<file path="src/rtl/debug_unit.sv">
// debug_unit -- UART-driven debug controller for a small pipeline.
//
// Accepts single-byte commands from a UART receiver:
//   'L' N w0..wN-1 : load N 32-bit words (N=0 means 256) into instruction
//                    memory starting at word 0, each word sent MSB first.
//                    The cycle counter is cleared when the last word lands.
//   'C'            : run the pipeline until halt, then dump state.
//   'S'            : single-step the pipeline one cycle, then dump state.
// A dump is 7 words (pc, cycle counter, reg_16..reg_20) sent MSB first
// as 28 bytes over the transmitter, paced by tx_busy.
//
// Ports:
//   clk, reset (async, active-low)
//   rx_data[7:0], rx_valid       : received byte and its strobe
//   tx_data[7:0], tx_start       : byte to send and its launch strobe
//   tx_busy                      : transmitter busy
//   halt, pc[31:0], reg_16..reg_20[31:0] : pipeline observation taps
//   imem_we, imem_addr[7:0], imem_wdata[31:0] : instruction-memory write port
//   pipe_enable                  : clock enable for all pipeline stages
module debug_unit (
  input  logic        clk,
  input  logic        reset,
  input  logic [7:0]  rx_data,
  input  logic        rx_valid,
  output logic [7:0]  tx_data,
  output logic        tx_start,
  input  logic        tx_busy,
  input  logic        halt,
  input  logic [31:0] pc,
  input  logic [31:0] reg_16,
  input  logic [31:0] reg_17,
  input  logic [31:0] reg_18,
  input  logic [31:0] reg_19,
  input  logic [31:0] reg_20,
  output logic        imem_we,
  output logic [7:0]  imem_addr,
  output logic [31:0] imem_wdata,
  output logic        pipe_enable
);

  typedef enum logic [2:0] {
    IDLE, LOAD_CNT, LOAD_BYTE, RUN, STEP, DUMP_SNAP, DUMP_SEND, DUMP_WAIT
  } state_t;

  state_t        state, state_nxt;
  logic [8:0]    words_left;   // words still to load, 1..256
  logic [1:0]    load_idx;     // byte position within the word being loaded
  logic [23:0]   asm_bytes;    // first three bytes of the word being loaded
  logic [4:0]    dump_idx;     // index of the byte currently in flight
  logic          skip;         // one-cycle hold-off before trusting tx_busy
  logic [223:0]  snap;         // dump shift register, next byte in the top 8 bits
  logic [31:0]   cycle_cnt;

  logic          word_done;
  assign word_done = (state == LOAD_BYTE) && rx_valid && (load_idx == 2'd3);

  always_comb begin
    state_nxt   = state;
    pipe_enable = 1'b0;
    case (state)
      IDLE: begin
        if (rx_valid) begin
          case (rx_data)
            8'h4C:   state_nxt = LOAD_CNT;
            8'h43:   state_nxt = RUN;
            8'h53:   state_nxt = STEP;
            default: state_nxt = IDLE;
          endcase
        end
      end
      LOAD_CNT:  if (rx_valid) state_nxt = LOAD_BYTE;
      // Leave as soon as the last byte arrives; the write strobe itself
      // lands in the following cycle regardless of state.
      LOAD_BYTE: if (word_done && (words_left == 9'd1)) state_nxt = IDLE;
      RUN: begin
        if (halt) state_nxt = DUMP_SNAP;
        else      pipe_enable = 1'b1;
      end
      STEP: begin
        pipe_enable = 1'b1;
        state_nxt   = DUMP_SNAP;
      end
      DUMP_SNAP: state_nxt = DUMP_SEND;
      DUMP_SEND: if (!tx_busy) state_nxt = DUMP_WAIT;
      DUMP_WAIT: begin
        if (!skip && !tx_busy)
          state_nxt = (dump_idx == 5'd27) ? IDLE : DUMP_SEND;
      end
      default: state_nxt = IDLE;
    endcase
  end

  always_ff @(posedge clk or negedge reset) begin
    if (!reset) begin
      state      <= IDLE;
      tx_start   <= 1'b0;
      tx_data    <= 8'h00;
      imem_we    <= 1'b0;
      imem_addr  <= 8'h00;
      imem_wdata <= 32'h0;
      words_left <= 9'd0;
      load_idx   <= 2'd0;
      asm_bytes  <= 24'h0;
      dump_idx   <= 5'd0;
      skip       <= 1'b0;
      snap       <= 224'h0;
      cycle_cnt  <= 32'h0;
    end else begin
      state    <= state_nxt;
      tx_start <= 1'b0;
      imem_we  <= 1'b0;
      // Address advances after every write and wraps naturally at 8 bits.
      if (imem_we)     imem_addr <= imem_addr + 8'd1;
      if (pipe_enable) cycle_cnt <= cycle_cnt + 32'd1;
      case (state)
        LOAD_CNT: begin
          if (rx_valid) begin
            words_left <= (rx_data == 8'h00) ? 9'd256 : {1'b0, rx_data};
            load_idx   <= 2'd0;
            imem_addr  <= 8'h00;
          end
        end
        LOAD_BYTE: begin
          if (rx_valid) begin
            asm_bytes <= {asm_bytes[15:0], rx_data};
            load_idx  <= load_idx + 2'd1;
            if (load_idx == 2'd3) begin
              imem_we    <= 1'b1;
              imem_wdata <= {asm_bytes, rx_data};
              words_left <= words_left - 9'd1;
              if (words_left == 9'd1) cycle_cnt <= 32'h0;
            end
          end
        end
        DUMP_SNAP: begin
          snap     <= {pc, cycle_cnt, reg_16, reg_17, reg_18, reg_19, reg_20};
          dump_idx <= 5'd0;
        end
        DUMP_SEND: begin
          if (!tx_busy) begin
            tx_data  <= snap[223:216];
            snap     <= {snap[215:0], 8'h00};
            tx_start <= 1'b1;
            skip     <= 1'b1;
          end
        end
        DUMP_WAIT: begin
          // The transmitter raises busy only the cycle after tx_start,
          // so the first cycle here is skipped before sampling it.
          if (skip) skip <= 1'b0;
          else if (!tx_busy && (dump_idx != 5'd27)) dump_idx <= dump_idx + 5'd1;
        end
        default: ;
      endcase
    end
  end

endmodule

</file>
<file path="config.mk">
export PLATFORM = asap7
export DESIGN_NAME = debug_unit
export DESIGN_NICKNAME = d
export VERILOG_FILES = /design/src/rtl/debug_unit.sv
export SDC_FILE = /design/constraint.sdc
export NUM_CORES = 1
export LEC_CHECK = 0
export ABC_AREA = 1
export BUFFER_PORTS_ARGS = -buffer_cell BUFx2_ASAP7_75t_R
export CAP_MARGIN = 20
export CORE_MARGIN = 0.5
export CORE_UTILIZATION = 40
export CORNER = BC
export DETAILED_ROUTE_END_ITERATION = 8
export GPL_ROUTABILITY_DRIVEN = 0
export GPL_TIMING_DRIVEN = 0
export PLACE_DENSITY_LB_ADDON = 0.1
export SLEW_MARGIN = 25
export SYNTH_ARGS = -nofsm -noshare
export SYNTH_HDL_FRONTEND = slang
export SYNTH_SLANG_ARGS = --single-unit
</file>
<file path="constraint.sdc">
# times in ps, capacitances in fF
create_clock -name clk -period 230 [get_ports clk]
set_clock_uncertainty 15 [all_clocks]
set_input_delay 0 -clock clk [delete_from_list [all_inputs] [get_ports clk]]
set_output_delay 0 -clock clk [all_outputs]
set_load 5 [all_outputs]
</file>
Word level (Yosys, flattened, before mapping)
Index checks and enable logic that the tools add are counted.

Bits in registers: 350. Input bits: 205. Output and inout bits: 51. Word-level logic and storage cells: 104.

Add/sub/neg operators: 5. Eq/ne operators: 24. Mux-type cells: 39. Bitwise operators: 1. Reductions and logical operators: 22.

Operators with widths (number): one-hot mux 224 bit (2 select lines) (1); 2-to-1 mux 224 bit (1); 2-to-1 mux 32 bit (5); 2-to-1 mux 9 bit (4); adder 32 x 1 -> 32 bit, second input constant (1); equality test 8 x 7 -> 1 bit, second input constant (3); 2-to-1 mux 8 bit (3); one-hot mux 3 bit (8 select lines) (1); 2-to-1 mux 3 bit (7); one-hot mux 9 bit (2 select lines) (1); inequality test 2 bit, second input constant (8); equality test 3 bit, second input constant (4); 2-to-1 mux 5 bit (2); one-hot mux 5 bit (2 select lines) (1); equality test 9 x 1 -> 1 bit, second input constant (1); one-hot mux 3 bit (3 select lines) (1); AND reduction 3 bit (3); subtractor 9 x 1 -> 9 bit, second input constant (1); adder 8 x 1 -> 8 bit, second input constant (1); zero test 8 bit (1); AND reduction 2 bit (4); nonzero test 2 bit (4); 2-to-1 mux 1 bit (7); equality test 3 x 2 -> 1 bit, second input constant (2); other kinds (16) (24).

Longest topological paths before layout
Gate-level depths: netlist of the first run.

Depth after elaboration: 7. Gate-level depth with buffers: 11. Mapped depth without buffers: 8.

Worst setup path before layout of the first run
OpenSTA, ideal clock, no wires.

Path type: reg-to-reg. Start point: register state[2]. End point: register imem_wdata[24]. Library setup time: 14.7 ps. Arrival time: 232.1 ps. Data required time: 200.3 ps. Setup slack: -31.8 ps. Stages on the path, launching flop included: 9. Buffers on the path: 2. Clock period less this slack: 261.8 ps. Cells stage by stage: DFFASRHQNx1 INVx1 NOR2x1 NAND2x1 NOR3x1 BUFx3 BUFx2 NAND2x1 OA21x2.

Longest elaborated chain between the ends: 2.

RTL lines: from (decl) (RTL line 45) `state_t state, state_nxt;`; from (signal assigned) (RTL line 109) `state <= state_nxt;`; equality test 3 x 2 -> 1 bit (RTL line 115) `case (state)`; AND reduction 3 bit (no line); to (signal assigned) (RTL line 129) `imem_wdata <= {asm_bytes, rx_data};`; to (decl) (RTL line 37) `output logic [31:0] imem_wdata,`.

Every way passes these cells. A chain may end at the register's enable or synchronous reset.

Worst setup path in the final report of the first run
Start point: register state[1]. End point: register snap[75].

Longest elaborated chain between the ends: 3. Elaborated cells on any way between the ends: 6. Those cells by class: eq/ne: 3; mux: 1; reduce/logical: 2.

RTL lines: equality test 3 bit (RTL line 115); inequality test 2 bit (no line) or nonzero test 2 bit (tied branches); AND reduction 2 bit (no line); to (signal assigned) (RTL line 136) `snap <= {pc, cycle_cnt, reg_16, reg_17, reg_18, reg_19, reg_20};`; to (signal assigned) (RTL line 142) `snap <= {snap[215:0], 8'h00};`; to (decl) (RTL line 51) `logic [223:0] snap;`.

Parallel ways exist; a longest one is shown, timed or not.

==> results of run 1 <==
Yosys cell counts:
library cell / instances
AO22x1: 8
DFFASRHQNx1: 350
AOI21x1: 32
OR2x2: 3
NOR2x1: 567
XOR2x2: 8
BUFx2: 91
AND2x2: 17
INVx2: 1
AOI22x1: 2
OR4x1: 4
BUFx6f: 8
INVx1: 154
OR3x1: 3
AND2x4: 1
TIEHIx1: 1
BUFx3: 8
BUFx4f: 12
AO31x2: 1
AO21x1: 502
NAND3x1: 21
INVx3: 1
NOR2x2: 1
AND3x1: 27
NAND2x2: 2
OA21x2: 15
AOI221x1: 1
OAI21x1: 42
NOR3x1: 5
NAND2x1: 105
AND4x1: 5
stage by stage:
step                total power [mW]  TNS, ps
floorplan                       7.73    -3784
global placement                8.43   -97047
detailed placement              8.43   -12459
CTS                             10.7     -508
global route                    11.5    -2027
finish                          11.1     -659
kinds of logic (layout without fill, tap and decap cells):
logic type,Yosys count,after routing
simple gates,761,761
other cells,1,350
flops,350,350
buf+inv,275,1803
compound gates,603,603
xor+xnor,8,8
layout make-up:
cell class | count | share of cell area
plain buffers | 119 | 0.0368
clock buffers | 29 | 0.0172
clock inverters | 5 | 0.000945
inverters | 156 | 0.0165
multi-input cells | 1372 | 0.305
flip-flops and latches | 350 | 0.307
well taps | 243 | 0.0164
tie cells | 350 | 0.0355
repair buffers | 1493 | 0.264
repair inverters | 1 | 0.000270
report_power, final:
group | leakage [nW] | total [mW] | internal [mW] | switching [mW]
sequential | 37.9 | 4.43 | 3.44 | 0.994
combinational | 182 | 4.98 | 2.59 | 2.40
clock | 7.56 | 1.74 | 0.907 | 0.830
total | 227 | 11.1 | 6.93 | 4.22
metal layers:
metal  vias up  track usage
M1        9798            -
M2       14305        0.280
M3        1828        0.230
M4         282       0.0160
M5           4       0.0208
M6           4            0
M7           -            0
worst register-to-register path, stage by stage (launching register included):
cell and delay, ps:
DFFASRHQNx1 43, BUFx6f 17, NOR2x2 13, NAND2x2 17, INVx3 9, NAND2x2 9
AND2x4 19, INVx6 11, BUFx12f 17, BUFx12f 30, NOR2x1 9, AO21x1 14
worst max path at each step:
stage	from	end	slack, ps	cells past startpoint
finish	state[1]	snap[75]	-9	11
floorplan	state[2]	snap[183]	-19	10
detailed placement	state[2]	snap[209]	-56	10
CTS	state[1]	snap[72]	-6	11
global placement	reset	imem_wdata[23]	-305	1
global route	state[2]	snap[78]	-18	11
repair_timing:
item,in CTS,in global routing
pin swaps,8,5
setup buffers,19,23
resized for setup,131,109
endpoints found under the setup margin,334,339
hold endpoints to repair,510,165
hold buffers,583,590
gates cloned,8,12
registers in the layout, indices dropped and copies added (netlist names), 2 cells and up:
signal,count
cycle_cnt,32
imem_addr,8
load_idx,2
asm_bytes,24
dump_idx,5
tx_data,8
words_left,9
snap,224
state,3
imem_wdata,32
==> out/results.txt, run 1 <==
The flow ran to the end, but the final reports show violations. The final reports fail on negative setup slack. Across all register-to-register paths, the minimum setup slack is -9 ps. The sequential-to-total area share from yosys stat is 0.482, and the wire length per cell after detailed routing is 2.04 um. The row count is 97, and the worst path required time is 268 ps. The post-synthesis register bit count came out at 350.

The y dimension of the die is 27.2 um, and the placement-stage worst setup slack is -55.6 ps. The die footprint came out at 742 um^2. The setup slack after layout is -8.60 ps, and the total grt overflow is 0.

Summing all placed instances gives a cell area of 322 um^2. In the detailed route, the total length drawn on M3 is 4.39 mm. The worst register-to-register path ends at snap[75].

The total wirelength of the detailed-routed design was 8.42 mm; the xor-xnor portion of the synthesized cell area was 0.00466. The run gives 10.9 mm as the global-route wire length before repair. After synthesis, the netlist uses 31 different library cells.

The compound-cell area share of the yosys netlist is 0.203, and the combined area of all synthesized cells is 275 um^2. The average instance in the mapped netlist occupies 0.138 um^2. Time the final worst path needs with I/O delays and setup: 239 ps. The placeable core region was 686 um^2.

In this run the tool buffered the top-level ports with 255 buffer cells. The repair_antennas step left the layout with diodes totalling 0. For this block, the initial DRC count from the detailed router was 515. The startpoint identified for the worst register-to-register timing path is state[1]. The largest family of logic cells by synthesized area was simple AND/OR/NAND/NOR gates.

The worst hold path class was primary input to flop. For the number of H-tree levels, the log shows 1. Arithmetic-cell share of the synthesized area counting full adders, half adders and majority gates: 0. In this design, the stage delay of the slowest critical-path cell is 43 ps. The combined buffer and inverter count along the critical path was 5; the clock latency at the later pin of the worst-skew pair was 73 ps. In this run the remaining antenna-violating nets after routing total 0. The post-route clock period utilization is 1.04. The utilization after layout is 0.629. Maximum achievable frequency: 4.19 GHz. Excluding fillers, the count of instances in the completed layout stands at 4118. The worst hold path begins at reg_20[21]. The tree is rooted in a BUFx8. For the total CTS buffers, the log shows 21. The tools report the maximum number of pins on one net before global-route repair as 77. Setup repair after global routing could not meet its margin everywhere.

Hold path endpoint: snap[21]. The number of nets in the layout was 4069. The largest area contributor in the synthesized netlist was DFFASRHQNx1.

The tools report the number of max-slew violations in the final report as 0. STA classifies the critical path endpoint as a flop. Before antenna repair, the detailed router went through 4 iterations.

The maximum clock insertion buffer count was 3; the number of top-level pins was 256. The share of post-route cells with drive strength above 1 works out to 0.464. The most frequent standard cell in the layout excluding fill and tap cells is BUFx2. TritonCTS built the clock tree.

Relative to the synthesized area, the layout overhead comes to 56.7%. On the final layout, the worst hold slack is 1.33 ps. The tree built by TritonCTS fans out to 350 sinks.

Of all nets on the critical path, the largest fanout is 8. The width of the chip is 27.2 um, and the clock-pin slew of the registers on the worst-case setup and hold paths is 18 ps. The number of global-route vias before repair was 21289; the number of max-capacitance violations reported was 0. Across the VDD grid, the largest voltage drop is 10.9 mV. Once detailed placement completed, the half-perimeter wirelength came to 4.74 mm. Counting instances, the worst hold path has a depth of 8. Among cell families on the critical path, the largest total delay comes from buffers and inverters. The multi-input combinational cell area was 132 um^2. The setup path with the least slack is of type flop to flop. In the layout the commonest cells are BUFx2, AO21x1, NOR2x1, DFFASRHQNx1, TIEHIx1. Counting every instance in the synthesized netlist gives 1998.

The critical path goes through BUFx6f -> NOR2x2 -> NAND2x2 -> INVx3 -> NAND2x2 -> AND2x4 -> INVx6 -> BUFx12f -> BUFx12f -> NOR2x1 -> AO21x1. Yosys attributes the largest share of cell area to DFFASRHQNx1, NOR2x1, AO21x1, NAND2x1, INVx1. Detailed routing placed a total of 789 um of wire on M4. Count of final setup violators: 170. The detailed router put a total of 2.95 mm of wire on M2. The sequential cell area in the final layout is 133 um^2. The arrival time at the worst endpoint is 277 ps. The filler cells instantiated in the layout total 3298. The area fraction in and, or, nand and nor cells after synthesis came out at 0.250.

For the starting density of the core, the log shows 0.402. The number of warning messages in the yosys log was 1. Count of unresolved DRC violations after routing: 0. In this run the power density over the cells is 25800 mW/mm^2.

In this run the top signal layer used is M7. The logs give 2850 for the cell total after placement and 0.396 for the max-slew headroom at the worst pin. The final design instance area without fill is 432 um^2, and the share of Yosys cell area claimed by the top area cell type is 0.482. The routed layout has 26221 vias. The number of cells on the worst reg-to-reg path is 11. The kind of start point of the critical path is a flop. The cell with the largest stage delay on the worst path is DFFASRHQNx1. The total routing usage reported by global routing came out at 0.112. Via-per-instance ratio: 6.37. The measured slew at the worst slew-check pin is 193 ps.

The count of endpoints failing hold in the final timing report is 0, and the leakage power is 227 nW.
Power figures use the tool's default switching activity.
==> run 2: changes to the inputs <==
--- a/config.mk
+++ b/config.mk
@@ -15,6 +15,7 @@
 export GPL_ROUTABILITY_DRIVEN = 0
 export GPL_TIMING_DRIVEN = 0
 export PLACE_DENSITY_LB_ADDON = 0.1
+export SKIP_LAST_GASP = 1
 export SLEW_MARGIN = 25
 export SYNTH_ARGS = -nofsm -noshare
 export SYNTH_HDL_FRONTEND = slang
==> run 2 against run 1 <==
The flow still finishes with violations (negative setup slack). Sequential power hardly changed. Worst setup slack worse by 1.7 ps. Sequential share of layout area about the same. Total power down 0.15%. Combinational power about the same. First-iteration DRC count decreased by 17%. Clock power about the same. Critical path type unchanged.
==> out/results.txt, run 2 (same netlist as run 1, synthesis figures left out) <==
The run finished, with violations left. The checks that failed: negative setup slack. The total routing usage reported by global routing was 0.112; the count of unresolved DRC violations after routing was 0. Timing analysis after detailed placement gives a worst setup slack of -55.6 ps.

The logs give -10 ps for the register-to-register path setup slack and 4069 for the number of nets in the layout. The run gives 0.339 as the max-slew headroom at the worst pin. The top cell types in the final layout, fill and taps aside, are BUFx2, AO21x1, NOR2x1, DFFASRHQNx1, TIEHIx1.

The first TritonRoute pass finished after 4 iterations. Setup repair after global routing could not meet its margin everywhere. The path class of the tightest hold or removal check is primary input to flop.

From left edge to right edge, the die measures 27.2 um. The via-per-instance ratio came out at 6.34. The register with the most flip-flops in the layout has 224 of them.

The logs give 276 ps for the arrival time at the worst endpoint and 0 for the total grt overflow. Clock tree synthesis found a total of 350 sinks. The largest registers in the layout are snap x224, cycle_cnt x32, imem_wdata x32. The share of post-route cells with drive strength above 1 was 0.463.

Entering global routing, the biggest net connects 77 pins. Power density of the placed cells: 25800 mW/mm^2. The logs give 742 um^2 for the die footprint and 4.74 mm for the half-perimeter wire length after detailed placement. The peak fanout along the critical path was 10. Counting along the longest clock path gives a buffer depth of 3. Clock tree synthesis selected as its root buffer the cell BUFx8. VDD sags by at most 10.9 mV. For the finished layout, the period the worst path requires is 240 ps. The total wirelength of the detailed-routed design was 8.41 mm; the row count was 97. The design draws 11.1 mW. The clock latency at the later pin of the worst-skew pair is 75 ps.

The worst setup path is launched from a flop. The global-route wire length before repair was 10.9 mm; the starting density of the core was 0.402. The number of max-slew violations in the final report came out at 0. The most frequent standard cell in the layout excluding fill and tap cells is BUFx2.

The number of top-level pins was 256; the leakage power was 227 nW. Measured along the y axis, the die boundary spans 27.2 um. The maximum achievable frequency came out at 4.16 GHz.

The number of max-capacitance violations reported was 0. The worst setup path is captured at a flop. The count of endpoints failing hold in the final timing report is 0. The critical path in this run is classified as flop to flop. For the pin with the worst max-slew slack, the measured transition is 212 ps.

The tools report the setup slack after layout as -10.4 ps. Data on the critical path is required at its endpoint by 266 ps. Dividing the detail-routed wire length by the instance count gives 2.04 um. Buffers inserted during clock tree synthesis total 21. The antenna cell count was 0.

The violation count after the first detailed-routing iteration is 428, and the placeable core region is 686 um^2. The post-route clock period utilization is 1.05. More flip-flops sit in one register than any other, and that register is snap.

The detail route stage leaves a number of antenna-violating nets equal to 0. For this block, the via count after detailed routing is 26117. The clock-pin slew of the registers on the worst-case setup and hold paths is 14 ps, and the number of H-tree levels is 1. Setup violations remaining at the end of the flow were counted as 171. Compared with the post-synthesis result, the final layout area differs by 56.6%. TritonCTS built the clock tree.

In this run the tool buffered the top-level ports with 255 buffer cells. The tools report the number of global-route vias before repair as 21291.
==> run 2: per-layer routing <==
metal / global-route usage / part of all wire / wire, um / vias to the layer above
M1: - / - / - / 9798
M2: 0.280 / 0.35 / 2940 / 14217
M3: 0.230 / 0.52 / 4400 / 1827
M4: 0.0160 / 0.094 / 790 / 273
M5: 0.0208 / 0.033 / 277 / 2
M6: 0 / 0 / 0 / 0
M7: 0 / 0 / 0 / -
==> run 2: report_power, final <==
group | internal [mW] | leakage, nW | total, mW | switching (mW)
combinational | 2.57 | 181 | 4.97 | 2.39
sequential | 3.44 | 37.9 | 4.43 | 0.989
clock | 0.907 | 7.56 | 1.74 | 0.830
==> run 2: critical path, stage by stage (launching register included) <==
cell and delay, ps:
DFFASRHQNx1 44, BUFx3 18, NOR2x2 10, NAND2x2 16
INVx3 9, NAND2x2 9, AND2x4 19, INVx6 10
BUFx12f 20, BUFx12f 19, NOR2x1 9, AO21x1 13
==> run 2: cell type report <==
type / count / area (um^2)
Fill cell: 3318 / 255
Sequential cell: 350 / 133
Multi-Input combinational cell: 1372 / 131
Timing Repair Buffer: 1493 / 114
Buffer: 119 / 15.7
Tie cell: 350 / 15.3
Clock buffer: 29 / 7.41
Inverter: 156 / 7.12
Tap cell: 243 / 7.09
Clock inverter: 5 / 0.408
Timing Repair inverter: 1 / 0.117
==> run 2: what timing repair did <==
action,4_1_cts,5_1_grt
hold buffers,583,590
gates resized for setup,130,102
pin swaps,8,5
hold endpoints to repair,510,165
endpoints found under the setup margin,334,339
setup buffers,19,23
gates cloned,8,12
==> run 2: metrics by stage <==
step                 util  cell area, um^2  hold slack (ps)  TNS [ps]  std cells
floorplan               -              295            -31.9     -3784       2347
global placement    0.467              320             1.27    -97047       2845
detailed placement  0.469              322            -9.66    -12459       2850
CTS                 0.554              380            -40.4      -508       3494
global route        0.629              431            -1.53     -2178       4118
finish              0.629              431             2.11      -929       4118
==> run 2: path summary, 6_finish.rpt <==
kind | start | endpoint | cells after the start
setup / recovery | state[2] | snap[55] | 11
hold / removal | reg_20[18] | snap[18] | 8
setup reg to reg | state[2] | snap[55] | 11
hold reg to reg | load_idx[1] | load_idx[1] | 1
max in group asynchronous | reset | snap[43] | 12
min in group asynchronous | reset | snap[208] | 9
